This run uses the IHP SG13G2 PDK with a modified .lib file. The gates' delay, capacitance and power values were changed, so the results differ from those of the original IHP SG13G2. The other PDK files (.lef, .gds, wire RC) are unchanged.

===== src/rtl/regfile_writeback.sv =====
// Write-back front end for the 32x32 register file: merges ALU and load results
// into an in-order FIFO, drains one per cycle, and flags pending-write hazards.
// Optional WB_FORWARD_EN adds per-read-port forwarding data of the youngest pending write.
module regfile_writeback #(
  parameter int DEPTH = 4,
  parameter int DW    = 32,
  parameter int AW    = 5
) (
  input  logic                       clk,
  input  logic                       Rst,
  input  logic                       alu_valid,
  output logic                       alu_ready,
  input  logic [AW-1:0]              alu_reg,
  input  logic [DW-1:0]              alu_data,
  input  logic                       mem_valid,
  output logic                       mem_ready,
  input  logic [AW-1:0]              mem_reg,
  input  logic [DW-1:0]              mem_data,
  output logic [AW-1:0]              regW,
  output logic [DW-1:0]              Wdat,
  output logic                       RegWrite,
  input  logic [AW-1:0]              regA,
  input  logic [AW-1:0]              regB,
  input  logic [AW-1:0]              regC,
  output logic                       hazA,
  output logic                       hazB,
  output logic                       hazC,
  output logic [$clog2(DEPTH):0]     count,
  output logic                       empty
`ifdef WB_FORWARD_EN
  ,
  output logic [DW-1:0]              fwdA,
  output logic [DW-1:0]              fwdB,
  output logic [DW-1:0]              fwdC,
  output logic                       fwd_hitA,
  output logic                       fwd_hitB,
  output logic                       fwd_hitC
`endif
);

  localparam int PW = $clog2(DEPTH);
  localparam int CW = PW + 1;

  logic [AW-1:0]    entReg [DEPTH];
  logic [DW-1:0]    entDat [DEPTH];
  logic [DEPTH-1:0] vld;
  logic [PW-1:0]    wrPtr, rdPtr;

  logic             notFull, accept, push, pop;
  logic [AW-1:0]    pushReg;
  logic [DW-1:0]    pushDat;

  // Readiness uses only the registered count, so a same-edge pop never frees a slot early.
  assign notFull   = (count < CW'(DEPTH));
  assign mem_ready = notFull;
  assign alu_ready = notFull && !mem_valid;

  assign pushReg = mem_valid ? mem_reg  : alu_reg;
  assign pushDat = mem_valid ? mem_data : alu_data;
  assign accept  = (mem_valid && mem_ready) || (alu_valid && alu_ready);
  assign push    = accept && (pushReg != '0);
  assign pop     = (count != '0);

  assign empty = (count == '0) && !RegWrite;

  always_ff @(posedge clk) begin
    if (Rst) begin
      wrPtr    <= '0;
      rdPtr    <= '0;
      count    <= '0;
      vld      <= '0;
      regW     <= '0;
      Wdat     <= '0;
      RegWrite <= 1'b0;
    end else begin
      if (pop) begin
        regW       <= entReg[rdPtr];
        Wdat       <= entDat[rdPtr];
        vld[rdPtr] <= 1'b0;
        rdPtr      <= rdPtr + PW'(1);
        RegWrite   <= 1'b1;
      end else begin
        RegWrite   <= 1'b0;
      end
      if (push) begin
        vld[wrPtr] <= 1'b1;
        wrPtr      <= wrPtr + PW'(1);
      end
      count <= count + CW'(push) - CW'(pop);
    end
  end

  always_ff @(posedge clk) begin
    if (push) begin
      entReg[wrPtr] <= pushReg;
      entDat[wrPtr] <= pushDat;
    end
  end

  logic [AW-1:0] qry [3];
  logic [2:0]    haz;
  assign qry[0] = regA;
  assign qry[1] = regB;
  assign qry[2] = regC;

`ifdef WB_FORWARD_EN
  logic [DW-1:0] fwdDat [3];
`endif

  // Entries are scanned oldest to youngest from the head, so the last match is the youngest.
  always_comb begin : hazScan
    logic [PW-1:0] idx;
    haz = '0;
    idx = '0;
`ifdef WB_FORWARD_EN
    for (int unsigned p = 0; p < 3; p++) fwdDat[p] = '0;
`endif
    for (int unsigned p = 0; p < 3; p++) begin
      if (qry[p] != '0) begin
        if (RegWrite && (regW == qry[p])) begin
          haz[p] = 1'b1;
`ifdef WB_FORWARD_EN
          fwdDat[p] = Wdat;
`endif
        end
        for (int unsigned k = 0; k < DEPTH; k++) begin
          idx = rdPtr + PW'(k);
          if (vld[idx] && (entReg[idx] == qry[p])) begin
            haz[p] = 1'b1;
`ifdef WB_FORWARD_EN
            fwdDat[p] = entDat[idx];
`endif
          end
        end
      end
    end
  end

  assign hazA = haz[0];
  assign hazB = haz[1];
  assign hazC = haz[2];

`ifdef WB_FORWARD_EN
  assign fwd_hitA = haz[0];
  assign fwd_hitB = haz[1];
  assign fwd_hitC = haz[2];
  assign fwdA     = fwdDat[0];
  assign fwdB     = fwdDat[1];
  assign fwdC     = fwdDat[2];
`endif

endmodule


===== config.mk =====
export PLATFORM = ihp-sg13g2
export DESIGN_NAME = regfile_writeback
export DESIGN_NICKNAME = d
export VERILOG_FILES = /design/src/rtl/regfile_writeback.sv
export SDC_FILE = /design/constraint.sdc
export NUM_CORES = 1
export LEC_CHECK = 0
export BUFFER_PORTS_ARGS = -buffer_cell sg13g2_buf_2
export CORE_UTILIZATION = 40
export DETAILED_ROUTE_END_ITERATION = 7
export GPL_TIMING_DRIVEN = 1
export LIB_FILES = /design/modified/sg13g2_stdcell_typ_1p20V_25C.lib
export PLACE_DENSITY = 0.64
export SYNTH_ARGS = -nofsm -noshare
export SYNTH_HDL_FRONTEND = slang
export SYNTH_SLANG_ARGS = --single-unit

===== constraint.sdc =====
create_clock -name clk -period 2.8 [get_ports clk]
set_clock_uncertainty 0.15 [all_clocks]
set_input_delay 0.28 -clock clk [delete_from_list [all_inputs] [get_ports clk]]
set_output_delay 0.28 -clock clk [all_outputs]
set_load 0.05 [all_outputs]

===== ihp-sg13g2_excerpts/config.mk =====
# From ihp-sg13g2/config.mk (excerpt)
# A value set with ?= is a default, which the design's own settings replace.
export DONT_USE_CELLS += \
sg13g2_lgcp_1 \
sg13g2_sighold \
sg13g2_slgcp_1 \
sg13g2_dfrbp_2
export CORE_MARGIN ?= 17.5
export PLACE_DENSITY ?= 0.65
export MIN_ROUTING_LAYER    ?= Metal2
export MAX_ROUTING_LAYER    ?= Metal5

===== ihp-sg13g2_excerpts/tech.lef =====
# From ihp-sg13g2/lef/sg13g2_tech.lef (excerpt)
LAYER Metal1
  TYPE ROUTING ;
  DIRECTION HORIZONTAL ;
  PITCH 0.42 ;
  WIDTH 0.16 ;
END Metal1
LAYER Metal2
  TYPE ROUTING ;
  DIRECTION VERTICAL ;
  PITCH 0.48 ;
  WIDTH 0.20 ;
END Metal2
LAYER Metal3
  TYPE ROUTING ;
  DIRECTION HORIZONTAL ;
  PITCH 0.42 ;
  WIDTH 0.20 ;
END Metal3
LAYER Metal4
  TYPE ROUTING ;
  DIRECTION VERTICAL ;
  PITCH 0.48 ;
  WIDTH 0.20 ;
END Metal4
LAYER Metal5
  TYPE ROUTING ;
  DIRECTION HORIZONTAL ;
  PITCH 0.42 ;
  WIDTH 0.20 ;
END Metal5
# From ihp-sg13g2/lef/sg13g2_stdcell.lef (excerpt)
SITE CoreSite
  CLASS CORE ;
  SIZE 0.48 BY 3.78 ;
END CoreSite

===== ihp-sg13g2_excerpts/setRC.tcl =====
# From ihp-sg13g2/setRC.tcl (excerpt)
# kohm/um and pF/um, for estimates until the routed wires are extracted.
set_layer_rc -layer Metal2 -resistance 2.53519E-03 -capacitance 1.69121E-04
set_layer_rc -layer Metal3 -resistance 1.54329E-03 -capacitance 1.82832E-04
set_layer_rc -layer Metal4 -resistance 6.31424E-04 -capacitance 1.66454E-04
set_layer_rc -layer Metal5 -resistance 6.84051E-04 -capacitance 8.57431E-05
set_wire_rc -signal -resistance 2.07259E-03 -capacitance 1.73072E-04
set_wire_rc -clock -resistance 2.48603E-03 -capacitance 1.44812E-04

===== ihp-sg13g2_excerpts/modified/cells.lib =====
/* modified .lib: these are not the original PDK's values */
/* Excerpt of the modified library that the flow read. Cells: for some kinds of gate, the type with
   the most total area after synthesis (run 1). Some cells of the worst setup path after layout (run
   1) are included. Some of that path's arcs have their delay table, with only the index points near
   the path's slews and loads. Of an arc's conditions, only those that set its delay on the path are
   kept. The other tables are samples, cut to their first index points. Everything else is left out.
   */
/* /design/modified/sg13g2_stdcell_typ_1p20V_25C.lib (modified) */
library (sg13g2_stdcell_typ_1p20V_25C) {
  delay_model : table_lookup;
  capacitive_load_unit (1,pf);
  leakage_power_unit : "1pW";
  time_unit : "1ns";
  voltage_unit : "1V";
  input_threshold_pct_fall : 50;
  input_threshold_pct_rise : 50;
  nom_voltage : 1.2;
  output_threshold_pct_fall : 50;
  output_threshold_pct_rise : 50;
  slew_lower_threshold_pct_fall : 20;
  slew_lower_threshold_pct_rise : 20;
  slew_upper_threshold_pct_fall : 80;
  slew_upper_threshold_pct_rise : 80;
  power_lut_template (POWER_7x7ds1) {
    variable_1 : input_transition_time;
    variable_2 : total_output_net_capacitance;
  }
  lu_table_template (TIMING_DELAY_7x7ds1) {
    variable_1 : input_net_transition;
    variable_2 : total_output_net_capacitance;
  }
  power_lut_template (passive_POWER_7x1ds1) {
    variable_1 : input_transition_time;
  }
  cell (sg13g2_a21oi_1) {
    area : 9.072;
    cell_leakage_power : 121.346;
    pin (Y) {
      direction : "output";
      function : "!((A1*A2)+B1)";
    }
    pin (A1) {
      direction : "input";
      capacitance : 0.00310434;
    }
    pin (A2) {
      direction : "input";
      capacitance : 0.00314097;
    }
    pin (B1) {
      direction : "input";
      capacitance : 0.00296464;
    }
  }
  cell (sg13g2_a22oi_1) {
    area : 10.8486;
    pin (Y) {
      direction : "output";
      function : "!((A1*A2)+(B1*B2))";
      timing () {
        related_pin : "A1";
        timing_sense : negative_unate;
        timing_type : combinational;
        when : "(A2 * B1)";
        cell_rise (TIMING_DELAY_7x7ds1) {
          index_1 ("0.0186, 0.0966");
          index_2 ("0.001, 0.0234, 0.039");
          values ( \
            "0.0789499, 0.270903, 0.402582", \
            "0.119761, 0.31953, 0.451753" \
          );
        }
      }
    }
    pin (A1) {
      direction : "input";
      capacitance : 0.00319672;
    }
    pin (A2) {
      direction : "input";
      capacitance : 0.00318856;
    }
    pin (B1) {
      direction : "input";
      capacitance : 0.00312901;
    }
    pin (B2) {
      direction : "input";
      capacitance : 0.00310585;
    }
  }
  cell (sg13g2_and2_1) {
    area : 9.072;
    cell_leakage_power : 68.805;
    pin (X) {
      direction : "output";
      function : "(A*B)";
    }
    pin (A) {
      direction : "input";
      capacitance : 0.00261884;
    }
    pin (B) {
      direction : "input";
      capacitance : 0.0026122;
    }
  }
  cell (sg13g2_and3_1) {
    area : 12.7008;
    pin (X) {
      direction : "output";
      function : "(A*B*C)";
      timing () {
        related_pin : "B";
        timing_sense : positive_unate;
        timing_type : combinational;
        cell_fall (TIMING_DELAY_7x7ds1) {
          index_1 ("0.0186, 0.0966");
          index_2 ("0.001, 0.0234");
          values ( \
            "0.110962, 0.208377", \
            "0.173222, 0.272408" \
          );
        }
      }
    }
    pin (A) {
      direction : "input";
      capacitance : 0.00261179;
    }
    pin (B) {
      direction : "input";
      capacitance : 0.00258984;
    }
    pin (C) {
      direction : "input";
      capacitance : 0.00259815;
    }
  }
  cell (sg13g2_buf_8) {
    area : 23.5872;
    cell_leakage_power : 443.322;
    pin (X) {
      direction : "output";
      function : "A";
      timing () {
        related_pin : "A";
        timing_sense : positive_unate;
        timing_type : combinational;
        cell_rise (TIMING_DELAY_7x7ds1) {
          index_1 ("0.0186, 0.0966");
          index_2 ("0.001, 0.1872");
          values ( \
            "0.0597813, 0.137721", \
            "0.100236, 0.179434" \
          );
        }
      }
    }
    pin (A) {
      direction : "input";
      capacitance : 0.0102789;
    }
  }
  cell (sg13g2_dfrbpq_1) {
    area : 48.9888;
    cell_leakage_power : 326.73;
    pin (Q) {
      direction : "output";
      function : "IQ";
    }
    pin (CLK) {
      direction : "input";
      capacitance : 0.00304665;
      internal_power () {
        rise_power (passive_POWER_7x1ds1) {
          index_1 ("0.0186, 0.0966");
          values ( \
            "0.0141399, 0.0136454" \
          );
        }
      }
    }
    pin (D) {
      direction : "input";
      capacitance : 0.00156158;
    }
    pin (RESET_B) {
      direction : "input";
      capacitance : 0.00559533;
    }
    ff (IQ,IQN) {
      clear : "RESET_B'";
      clocked_on : "CLK";
      next_state : "D";
    }
  }
  cell (sg13g2_dfrbpq_2) {
    area : 50.8032;
    pin (Q) {
      direction : "output";
      function : "IQ";
      timing () {
        related_pin : "CLK";
        timing_sense : non_unate;
        timing_type : rising_edge;
        cell_rise (TIMING_DELAY_7x7ds1) {
          index_1 ("0.0186, 0.0966");
          index_2 ("0.001, 0.0468");
          values ( \
            "0.239495, 0.34212", \
            "0.29319, 0.395803" \
          );
        }
      }
    }
    pin (CLK) {
      direction : "input";
      capacitance : 0.00305697;
    }
    pin (D) {
      direction : "input";
      capacitance : 0.00156561;
    }
    pin (RESET_B) {
      direction : "input";
      capacitance : 0.00564379;
    }
    ff (IQ,IQN) {
      clear : "RESET_B'";
      clocked_on : "CLK";
      next_state : "D";
    }
  }
  cell (sg13g2_inv_1) {
    area : 5.4432;
    cell_leakage_power : 31.5016;
    pin (Y) {
      direction : "output";
      function : "!(A)";
      timing () {
        related_pin : "A";
        timing_sense : negative_unate;
        timing_type : combinational;
        cell_rise (TIMING_DELAY_7x7ds1) {
          index_1 ("0.0186, 0.0966");
          index_2 ("0.001, 0.0234");
          values ( \
            "0.0222099, 0.0916887", \
            "0.0430201, 0.137569" \
          );
        }
      }
    }
    pin (A) {
      direction : "input";
      capacitance : 0.00289612;
    }
  }
  cell (sg13g2_mux4_1) {
    area : 38.1024;
    cell_leakage_power : 330.132;
    pin (X) {
      direction : "output";
      function : "(A0*(!S0*!S1))+(A1*(S0*!S1))+(A2*(!S0*S1))+(A3*(S0*S1))";
      timing () {
        related_pin : "S0";
        timing_sense : negative_unate;
        timing_type : combinational;
        when : "(A2 * !A3 * S1)";
        cell_fall (TIMING_DELAY_7x7ds1) {
          index_1 ("0.0186, 0.0966");
          index_2 ("0.001, 0.0234");
          values ( \
            "0.337065, 0.477098", \
            "0.40556, 0.54535" \
          );
        }
      }
      internal_power () {
        related_pin : "S1";
        rise_power (POWER_7x7ds1) {
          index_1 ("0.0186, 0.0966");
          index_2 ("0.001, 0.0234");
          values ( \
            "0.0150217, 0.0156261", \
            "0.0156143, 0.0163464" \
          );
        }
      }
    }
    pin (A0) {
      direction : "input";
      capacitance : 0.00333888;
    }
    pin (A1) {
      direction : "input";
      capacitance : 0.00331169;
    }
    pin (A2) {
      direction : "input";
      capacitance : 0.00333726;
    }
    pin (A3) {
      direction : "input";
      capacitance : 0.00341137;
    }
    pin (S0) {
      direction : "input";
      capacitance : 0.00989854;
    }
    pin (S1) {
      direction : "input";
      capacitance : 0.00602166;
    }
  }
  cell (sg13g2_nand2_1) {
    area : 7.2576;
    cell_leakage_power : 71.4961;
    pin (Y) {
      direction : "output";
      function : "!(A*B)";
      internal_power () {
        related_pin : "B";
        rise_power (POWER_7x7ds1) {
          index_1 ("0.0186, 0.0966");
          index_2 ("0.001, 0.0234");
          values ( \
            "0.00266623, 0.00286789", \
            "0.00245771, 0.00268182" \
          );
        }
      }
    }
    pin (A) {
      direction : "input";
      capacitance : 0.00369399;
    }
    pin (B) {
      direction : "input";
      capacitance : 0.00381199;
    }
  }
  cell (sg13g2_nand3_1) {
    area : 9.072;
    pin (Y) {
      direction : "output";
      function : "!(A*B*C)";
      timing () {
        related_pin : "C";
        timing_sense : negative_unate;
        timing_type : combinational;
        cell_fall (TIMING_DELAY_7x7ds1) {
          index_1 ("0.174, 0.3294");
          index_2 ("0.001, 0.0234");
          values ( \
            "0.162819, 0.407798", \
            "0.200896, 0.481549" \
          );
        }
      }
    }
    pin (A) {
      direction : "input";
      capacitance : 0.00368611;
    }
    pin (B) {
      direction : "input";
      capacitance : 0.00385215;
    }
    pin (C) {
      direction : "input";
      capacitance : 0.00381334;
    }
  }
  cell (sg13g2_nor2b_1) {
    area : 9.072;
    cell_leakage_power : 67.7342;
    pin (Y) {
      direction : "output";
      function : "!(A+!B_N)";
    }
    pin (A) {
      direction : "input";
      capacitance : 0.00315736;
    }
    pin (B_N) {
      direction : "input";
      capacitance : 0.0024472;
    }
  }
  cell (sg13g2_nor4_2) {
    area : 21.7728;
    pin (Y) {
      direction : "output";
      function : "!(A+B+C+D)";
      timing () {
        related_pin : "B";
        timing_sense : negative_unate;
        timing_type : combinational;
        cell_rise (TIMING_DELAY_7x7ds1) {
          index_1 ("0.0186, 0.0966, 0.174, 0.3294");
          index_2 ("0.001, 0.0468");
          values ( \
            "0.194716, 0.697612", \
            "0.241143, 0.746472", \
            "0.27136, 0.78533", \
            "0.312994, 0.859015" \
          );
        }
      }
    }
    pin (A) {
      direction : "input";
      capacitance : 0.00621959;
    }
    pin (B) {
      direction : "input";
      capacitance : 0.00617453;
    }
    pin (C) {
      direction : "input";
      capacitance : 0.00612582;
    }
    pin (D) {
      direction : "input";
      capacitance : 0.00597669;
    }
  }
  cell (sg13g2_o21ai_1) {
    area : 9.072;
    cell_leakage_power : 75.984;
    pin (Y) {
      direction : "output";
      function : "!((A1+A2)*B1)";
      timing () {
        related_pin : "A1";
        timing_sense : negative_unate;
        timing_type : combinational;
        cell_rise (TIMING_DELAY_7x7ds1) {
          index_1 ("0.0186, 0.0966, 0.174");
          index_2 ("0.001, 0.0234, 0.039");
          values ( \
            "0.108283, 0.362276, 0.536194", \
            "0.154464, 0.414772, 0.589149", \
            "0.184492, 0.459699, 0.634714" \
          );
        }
      }
    }
    pin (A1) {
      direction : "input";
      capacitance : 0.00293325;
    }
    pin (A2) {
      direction : "input";
      capacitance : 0.00290632;
    }
    pin (B1) {
      direction : "input";
      capacitance : 0.00279238;
    }
  }
  cell (sg13g2_or3_1) {
    area : 12.7008;
    cell_leakage_power : 64.6192;
    pin (X) {
      direction : "output";
      function : "(A+B+C)";
      timing () {
        related_pin : "A";
        timing_sense : positive_unate;
        timing_type : combinational;
        cell_rise (TIMING_DELAY_7x7ds1) {
          index_1 ("0.0186, 0.0966");
          index_2 ("0.001, 0.0234");
          values ( \
            "0.0716576, 0.146739", \
            "0.117041, 0.192559" \
          );
        }
      }
    }
    pin (A) {
      direction : "input";
      capacitance : 0.00339844;
    }
    pin (B) {
      direction : "input";
      capacitance : 0.0033112;
    }
    pin (C) {
      direction : "input";
      capacitance : 0.00314803;
    }
  }
  cell (sg13g2_tiehi) {
    area : 7.2576;
    cell_leakage_power : 45.2916;
    pin (L_HI) {
      direction : "output";
      function : "1";
    }
  }
  cell (sg13g2_xor2_1) {
    area : 14.5152;
    cell_leakage_power : 175.576;
    pin (X) {
      direction : "output";
      function : "(A^B)";
      timing () {
        related_pin : "B";
        timing_sense : positive_unate;
        timing_type : combinational;
        when : "!A";
        cell_fall (TIMING_DELAY_7x7ds1) {
          index_1 ("0.0966, 0.174, 0.3294");
          index_2 ("0.001, 0.0234");
          values ( \
            "0.162658, 0.253074", \
            "0.193478, 0.286169", \
            "0.237172, 0.334387" \
          );
        }
      }
    }
    pin (A) {
      direction : "input";
      capacitance : 0.00660706;
    }
    pin (B) {
      direction : "input";
      capacitance : 0.00590595;
    }
  }
}

(results with the modified .lib)
# Yosys cells after proc, flatten, opt, wreduce, memory -nomap -nowiden
# Memories as Yosys holds them, arrays and structs flattened. A register that Yosys moved wholly into a read port is not among the register bits.
# Cells that the tools add are included.
[word_totals]
mem_count = 2
reg_bits = 17
ram_bits = 148
wordCells = 111
input_bits = 93
output_inout_bits = 47
[op_classes]
eq_ne = 15
n_lt_le_gt_ge = 8
mux = 40
add_sub_neg = 6
n_reduce_logical = 31
n_bitwise = 3
[memory_table]
columns = ["name", "words", "word_bits", "read_ports", "rd_ports_with_merged_regs", "write_ports", "line_no", "text"]
rows = [
  ["entDat", 4, 32, 1, 1, 1, "45", "logic [DW-1:0] entDat [DEPTH];"],
  ["entReg", 4, 5, 4, 1, 1, "44", "logic [AW-1:0] entReg [DEPTH];"],
]
[ops]
columns = ["operator", "count"]
rows = [
  ["5-bit equality test", 15],
  ["32-bit 2-to-1 mux", 1],
  ["1-bit 2-to-1 mux", 27],
  ["1-bit logical AND", 22],
  ["5-bit nonzero test", 4],
  ["2-bit by 3-bit < comparator with 1-bit output, second input constant", 5],
  ["4-bit 2-to-1 mux", 3],
  ["1-bit binary-select mux with 2-bit select", 4],
  ["5-bit 2-to-1 mux", 1],
  ["2-bit by 1-bit adder with 2-bit output, second input constant", 2],
  ["2-bit adder, second input constant", 2],
  ["4-bit bitwise AND", 1],
  ["1-bit demux with 2-bit select", 2],
  ["2-bit by 1-bit greater-or-equal comparator with 1-bit output, second input constant", 2],
  ["2-bit 2-to-1 mux", 2],
  ["4-bit NOT", 1],
  ["4-bit bitwise OR", 1],
  ["3-bit by 1-bit adder with 3-bit output", 1],
  ["3-bit zero test", 1],
  ["3-bit < comparator, second input constant", 1],
  ["3-bit nonzero test", 1],
  ["3-bit by 1-bit subtractor with 3-bit output", 1],
  ["1-bit zero test", 2],
  ["1-bit logical OR", 1],
]

# Depth between registers and ports, before layout
# Gate-level depths: netlist (run 1).
[depth]
depth_word = 10
mapped_depth = 11
ltp_nobuf = 6

# Worst setup path before layout (run 1)
# Ideal clock, no wire load.
[synth_timing]
kind = "flip-flop to output port"
start = "register rdPtr[1]"
end = "output port hazA"
stages_incl_launch_ff = 8
slack_ns = 0.064
required_ns = 2.370
path_buffers = 1
t_arrival_ns = 2.306
cell_sequence = "dfrbpq_1 -> buf_8 -> mux4_1 -> xor2_1 -> nor4_1 -> nand3_1 -> and3_1 -> a22oi_1"
[synth_between]
elab_chain_cells = 8
elab_cells_between_ends = 24
classes_between = "add/sub: 3; eq/ne: 3; mux: 13; reduce/logical: 4; memory: 1"
[synth_lines]
columns = ["item", "line_no", "text"]
rows = [
  ["start: declaration", "47", "logic [PW-1:0] wrPtr, rdPtr;"],
  ["start signal: assignment", "80", "rdPtr <= rdPtr + PW'(1);"],
  ["2-bit by 1-bit adder with 2-bit output or 1-bit binary-select mux with 2-bit select (tied branches)", "127, 128", ""],
  ["memory 4 x 5 bit (tied with other cells)", "n/a", ""],
  ["5-bit equality test (tied with other cells)", "128", "if (vld[idx] && (entReg[idx] == qry[p])) begin"],
  ["1-bit logical AND or 1-bit 2-to-1 mux (tied branches)", "128", ""],
  ["1-bit 2-to-1 mux (2 in series)", "128", ""],
  ["1-bit 2-to-1 mux (*)", "128", ""],
  ["1-bit 2-to-1 mux (*)", "119", "if (qry[p] != '0) begin"],
  ["end: declaration", "25", "output logic hazA,"],
]
# Every way passes the cells marked *; elsewhere a longest branch is shown, timed or not. The select of a mux whose other input is x is not followed.

# The excerpt's cells in the synthesized netlist (run 1)
[synth_cell_usage]
columns = ["lib_cell", "count", "total_area_um2"]
rows = [
  ["dfrbpq_1", 199, 9748.8],
  ["mux4_1", 52, 1981.3],
  ["nand2_1", 165, 1197.5],
  ["a21oi_1", 122, 1106.8],
  ["o21ai_1", 119, 1079.6],
  ["xor2_1", 47, 682.2],
  ["buf_8", 21, 495.3],
  ["nor2b_1", 41, 372.0],
  ["nand3_1", 13, 117.9],
  ["and2_1", 7, 63.5],
  ["inv_1", 8, 43.5],
  ["nor4_2", 2, 43.5],
  ["a22oi_1", 4, 43.4],
  ["and3_1", 3, 38.1],
  ["or3_1", 1, 12.7],
  ["tiehi", 1, 7.3],
  ["types not in the excerpt (17)", 214, 2569.2],
  ["total", 1019, 19602.6],
]

# Slew, load and delay along the final worst setup path (run 1)
# With extracted wires. A load is pins plus wire; the timer also models wire resistance, so a delay can differ from the table's value at that load.
[layout_launch]
kind = "flip-flop to output port"
launch_clock_arrival_ns = 0.4327
[layout_path_arcs]
columns = ["lib_cell", "pins", "edge_in_out", "wire_delay_in_ns", "in_slew_ns", "load_pF", "arc_delay_ns"]
rows = [
  ["dfrbpq_2", "CLK to Q", "rise to rise", 0.0000, 0.0329, 0.0124, 0.2749],
  ["buf_8", "A to X", "rise to rise", 0.0001, 0.0557, 0.0711, 0.1080],
  ["mux4_1", "S0 to X", "rise to fall", 0.0003, 0.0513, 0.0192, 0.4792],
  ["xor2_1", "B to X", "fall to fall", 0.0005, 0.1570, 0.0073, 0.2127],
  ["nor4_2", "B to Y", "fall to rise", 0.0001, 0.1226, 0.0082, 0.3307],
  ["nand3_1", "C to Y", "rise to fall", 0.0001, 0.2524, 0.0049, 0.2278],
  ["buf_1", "A to X", "fall to fall", 0.0000, 0.1346, 0.0069, 0.1181],
  ["and3_1", "B to X", "fall to fall", 0.0001, 0.0364, 0.0076, 0.1541],
  ["a22oi_1", "A1 to Y", "fall to rise", 0.0001, 0.0645, 0.0056, 0.1434],
  ["buf_4", "A to X", "rise to rise", 0.0001, 0.1405, 0.0521, 0.1841],
]
[layout_capture]
t_arrival_ns = 2.6677
required_ns = 2.3700
slack_ns = -0.2977

(results with the modified .lib)
==> impl_metrics.toml, run 1 <==
[yosys]
syn_area_per_cell_sq_um = 19.24
yosys_warnings = 1
ys_ff_latch = 199
synth.yosys.seq_area_share = 0.4973
yosysUniqueCellTypes = 33
synthCells = 1019
ys.flop_type = "dfrbpq_1"
syn-cell-area_sq_mm = 0.01960

[route]
drcViolationCount = 0
vias = 8235
drtPass1Iterations = 4
wl_microns = 38860
wl_per_cell_microns = 26.19
drtIter0Drc = 295
postRouteAntennaNets = 0
route.detailed.vias_per_inst = 5.549
wl_metal4_microns = 673
wl_metal3_microns = 16700
metal2_length_microns = 21480

[clock_network]
numCtsBuffers = 49
cts.path.max_buffers = 3
cts_sinks = 199
insertion_delay_ns = 0.43
path_clk_slew_ns = 0.03
cts_tree = "done"
cts_max_level = 5
cts_root_buf = "buf_8"

[placement]
pre_cts_ws_ns = -0.1263
dp_hpwl_microns = 30960
dpl.cell_count = 1413
portBuffers = 139
gp_congestion = 0.5132

[setup_path]
cp-end-kind = "primary output"
crit_fanout = 5
cp_data_required_time_ns = 2.37
rr_worst_depth = 6
rr_endpoint = "Wdat[9]"
arrival_ns = 2.67
r2r-start = "rdPtr[0]"
start_kind = "flip-flop"
rrSetupSlack_ns = 0.34
worstSetupPathType = "flip-flop to primary output"

[sta]
timing_hold_violations_final = 0
worst_pin_slew_ns = 0.5135
final-max-slew-violation-count = 0
setup_viol = 3
layout_min_cycle_time_ns = 3.098
setup_ws_ns = -0.2977
fin_crit_sh = 1.106
max_freq_mhz = 322.8
drv_fanout = 1
max_slew_margin = 0.7952
rsz0062_at_grt = "true"
tns_ns = -0.8366

[finish]
syn_to_final_growth_pct = 22.43
final_core_util = 0.4958
diodes = 0
num-nets-final = 1572
fin_cells = 1484
fill_cells = 2783
drive_above_1_share = 0.1786

[floorplan]
taps = 0
chipWidth_microns = 256.4
rows = 58
pin_count = 140
start_util = 0.4049
core_sq_mm = 0.04841
fp.dieH_microns = 256.4
die-area_sq_mm = 0.06573

[hold_path]
hold_path_depth = 3
hp-start = "mem_data[10]"
hold_end = "entDat[0][10]"
min_path_type = "input port to flip-flop"

[global_route]
grtUsageTotal = 0.07769
grt_pass1_vias = 8715
grt-ovfl-total = 0
grt_max_degree = 17
grt_pass1_wl_microns = 59680
antenna_found_initial = 0

[status]
violations = "max-fanout violations, negative setup slack"
status = "finished, violations left"

[run]
max_cap_violations = 0

[pwr]
p_per_area_mw_per_mm2 = 524.3
p_total_mw = 12.58
vdd_drop_max_mv = 7.988
p_leak_nw = 1272
repair_timing:
action | 4_1_cts | 5_1_grt
hold buffers | 1 | 0
pin swaps | 13 | 11
setup buffers | 10 | 4
endpoints found under the setup margin | 3 | 3
resized for setup | 19 | 6
hold endpoints to repair | 2 | 0
critical path, stage by stage (launching register included):
cell and delay [ns]:
dfrbpq_2 0.27, buf_8 0.11, mux4_1 0.48, xor2_1 0.21, nor4_2 0.33, nand3_1 0.23, buf_1 0.12, and3_1 0.15
a22oi_1 0.14, buf_4 0.18
cell usage in the layout, fill, tap and decap left out, types with 2 or more instances in the layout:
| cell type | count |
|---|---|
| nand2_2 | 25 |
| dfrbpq_1 | 196 |
| inv_1 | 8 |
| o21ai_1 | 119 |
| nand3_1 | 13 |
| xnor2_1 | 33 |
| and3_1 | 3 |
| nor4_1 | 8 |
| buf_1 | 129 |
| a22oi_1 | 4 |
| buf_8 | 42 |
| nor2_1 | 48 |
| nand2_1 | 165 |
| mux4_1 | 52 |
| buf_2 | 155 |
| nor3_1 | 2 |
| a21oi_2 | 2 |
| and2_1 | 7 |
| buf_16 | 16 |
| mux2_1 | 16 |
| nand3b_1 | 2 |
| tiehi | 199 |
| a21oi_1 | 121 |
| nor4_2 | 10 |
| dfrbpq_2 | 3 |
| xor2_1 | 47 |
| buf_4 | 10 |
| nor2b_1 | 41 |
registers in the layout, summed over array words and instances (netlist names), named ones only:
register	cells
RegWrite	1
Wdat	32
count	3
entDat	128
entReg	20
rdPtr	2
regW	5
vld	4
wrPtr	2
kinds of logic after synthesis:
group	Yosys count	synth area share
mux	69	0.1168
other cells	1	0.0003702
xor+xnor	80	0.05924
flops	199	0.4973
compound gates	248	0.1159
simple gates	328	0.1387
buf+inv	94	0.07164
layer usage:
| metal | global-route usage | vias to the layer above | part of all wire |
|---|---|---|---|
| Metal1 | - | 4459 | - |
| Metal2 | 0.1954 | 3693 | 0.55 |
| Metal3 | 0.1213 | 81 | 0.43 |
| Metal4 | 0.001517 | 2 | 0.017 |
| Metal5 | 0 | - | 0.000077 |
where the power goes:
| group | internal, mW | total [mW] | switching [mW] |
|---|---|---|---|
| Sequential | 6.46 | 6.84 | 0.386 |
| Combinational | 1.48 | 2.56 | 1.09 |
| Clock | 2.22 | 3.18 | 0.950 |
| Total | 10.2 | 12.6 | 2.42 |
synthesized netlist by cell type (all sizes together), types with 2 or more instances:
cell,instances,area [sq um]
and2,7,63.50
nand2,190,1470
nor3,3,34.47
nand3b,2,25.40
mux2,17,308.4
dfrbpq,199,9749
mux4,52,1981
xnor2,33,479.0
nor2b,41,372.0
o21ai,119,1080
and3,3,38.10
a22oi,4,43.39
a21oi,123,1121
nor2,48,348.4
nand3,13,117.9
inv,8,43.55
nor4,18,217.7
buf,86,1361
xor2,47,682.2
how the worst max path moves through the flow:
stage,start,end,depth (start not counted)
5_1_grt,flip-flop,hazC,10
4_1_cts,flip-flop,hazB,9
6_report,flip-flop,hazC,9
2_1_floorplan,rdPtr[1],hazA,7
3_3_place_gp,mem_valid,entReg[1][1],9
3_5_place_dp,mem_valid,entDat[1][26],9
stage by stage:
stage	cell area (sq um)	hold WS (ns)
floorplan	21040	0.2644
global placement	22120	0.2837
detailed placement	22120	0.2924
CTS	23920	0.1182
global route	24000	0.1388
finish	24000	0.1326
cell type report:
type / count / area [sq um] / share of cell area
sequential: 199 / 9754 / 0.4064
tie: 199 / 1444 / 0.06018
clock buffer: 56 / 1568 / 0.06532
timing repair buffer: 297 / 2653 / 0.1105
inverter: 8 / 43.55 / 0.001814
multi-input combinational: 725 / 8537 / 0.3557
(Power assumes the default switching activity.)
==> inputs of run 2 (changes only) <==
CORE_UTILIZATION = 56   (was 40)
GPL_TIMING_DRIVEN = 0   (was 1)
PLACE_DENSITY = 0.84   (was 0.64)
(results with the modified .lib)
==> impl_metrics.toml, run 2 (synthesis results as in run 1) <==
[sta]
rsz0062_at_grt = "true"
final-max-slew-violation-count = 0
drv_fanout = 1
layout_min_cycle_time_ns = 3.380
setup_viol = 3
max_freq_mhz = 295.9
timing_hold_violations_final = 0
worst_pin_slew_ns = 0.4728
setup_ws_ns = -0.5799
max_slew_margin = 0.8114
fin_crit_sh = 1.207

[finish]
syn_to_final_growth_pct = 26.80
multiInputGateArea_sq_mm = 0.008571
final_common_cell = "tiehi"
num-nets-final = 1587
largest_register_ffs = 128
fill_cells = 1455
max_flop_register = "entDat"
layout_common_cells = "199 x tiehi, 195 x dfrbpq_1, 163 x nand2_1, 154 x buf_2, 122 x a21oi_1"
drive_above_1_share = 0.2048
regArea_sq_mm = 0.009756
final_core_util = 0.7187
diodes = 0
biggestRegsByFlops = "entDat: 128 flops, Wdat: 32 flops, entReg: 20 flops"

[pwr]
swShare = 0.2025
p_sw_mw = 2.596
p_total_mw = 12.82
seq_power_share = 0.541
vdd_drop_max_mv = 5.355
p_per_area_mw_per_mm2 = 515.9
clkPwrFrac = 0.248
p_leak_nw = 600.5
pwr-share-comb = 0.211
p_int_mw = 10.23

[placement]
pre_cts_ws_ns = -1.066
portBuffers = 124
gp_congestion = 0.5567
dp_hpwl_microns = 35130

[setup_path]
crit_fanout = 6
path_cells = "mux4_1 > xor2_1 > nor4_2 > nand3_1 > and3_1 > a22oi_1 > buf_4"
path_buf_inv = 1
cp_data_required_time_ns = 2.37
crit_slowest_cell = "mux4_1"
critPathMaxStageDelay_ns = 0.55
cp-end-kind = "primary output"
start_kind = "flip-flop"
cp_top_family = "simple AND/OR/NAND/NOR gates"
worstSetupPathType = "flip-flop to primary output"
arrival_ns = 2.95

[clock_network]
cts_root_buf = "buf_8"
cts_tree = "done"
cts.path.max_buffers = 3
insertion_delay_ns = 0.44
ctsHoldBuffers = 0
cts_sinks = 199
numCtsBuffers = 49
path_clk_slew_ns = 0.03
cts_max_level = 5

[floorplan]
start_util = 0.5668
core_sq_mm = 0.03458
pin_count = 140
fp.dieH_microns = 222.1
taps = 0
chipWidth_microns = 222.1
rows = 49
die-area_sq_mm = 0.04933

[route]
metal2_length_microns = 24900
wl_per_cell_microns = 31.34
vias = 9285
drtIter0Drc = 635
wl_metal3_microns = 18370
route.detailed.vias_per_inst = 6.194
wl_metal4_microns = 3706
postRouteAntennaNets = 0
wl_microns = 46970
drcViolationCount = 0
drtPass1Iterations = 5

[run]
max_cap_violations = 0

[hold_path]
min_path_type = "input port to flip-flop"

[global_route]
grt_max_degree = 17
grt-ovfl-total = 0
grt_pass1_wl_microns = 69760
grt_pass1_vias = 9288
antenna_found_initial = 0
grtUsageTotal = 0.1245

[status]
status = "finished, violations left"
violations = "max-fanout violations, negative setup slack"
-- run 2: layout make-up --
type	instances	area share
Inverter	8	0.001825
Tie cell	199	0.05811
Timing Repair Buffer	226	0.08446
Multi-Input combinational cell	725	0.3448
Buffer	86	0.05519
Clock buffer	56	0.06307
Sequential cell	199	0.3925
-- run 2: metal layers --
metal | global-route usage | part of all wire | vias to the layer above
Metal5 | 0 | 0.000021 | -
Metal4 | 0.01467 | 0.079 | 2
Metal3 | 0.1725 | 0.39 | 444
Metal2 | 0.3284 | 0.53 | 4333
Metal1 | - | - | 4506
-- run 2: repair_timing --
| item | 4_1_cts | 5_1_grt |
|---|---|---|
| endpoints found under the setup margin | 155 | 59 |
| cloned | 0 | 0 |
| resized for setup | 50 | 15 |
| setup buffers | 19 | 17 |
| pin swaps | 21 | 23 |
-- run 2: worst reg2reg max path: stages (launching register included) --
cell	delay (ns)
dfrbpq_1	0.37
inv_2	0.16
o21ai_1	0.19
a21oi_2	0.15
buf_4	0.15
nand3_1	0.18
buf_4	0.17
buf_16	0.09
buf_2	0.21
buf_8	0.14
buf_1	0.22
o21ai_1	0.27
-- run 2: through the flow --
stage               cells  setup TNS [ns]  cell area, sq um  hold slack (ns)
floorplan            1217               0             21040           0.2644
global placement     1341        -0.05820             22160           0.2816
detailed placement   1407         -124.28             22640           0.2924
CTS                  1482          -1.154             24620          0.09921
global route         1499          -1.742             24860           0.1116
finish               1499          -1.353             24860           0.1194
-- run 2: power groups by stage --
stage / clock (mW) / combinational [mW] / sequential [mW]
final: 3.19 / 2.70 / 6.93
after global routing: 3.31 / 2.88 / 7.00
after CTS: 3.19 / 2.59 / 6.92
after detailed placement: 0 / 2.46 / 6.96
after global placement: 0 / 2.32 / 6.90
after floorplan: 0 / 1.86 / 6.92
-- run 2: worst paths after layout --
| path | cells past startpoint | from | slack (ns) | to |
|---|---|---|---|---|
| worst max-delay path | 7 | entReg[1][3] | -0.58 | hazC |
| worst min-delay path | 3 | mem_data[27] | 0.12 | entDat[0][27] |
| worst max register to register | 11 | count[2] | 0.10 | entDat[2][26] |
| worst min register to register | 2 | entDat[1][28] | 0.30 | entDat[1][28] |
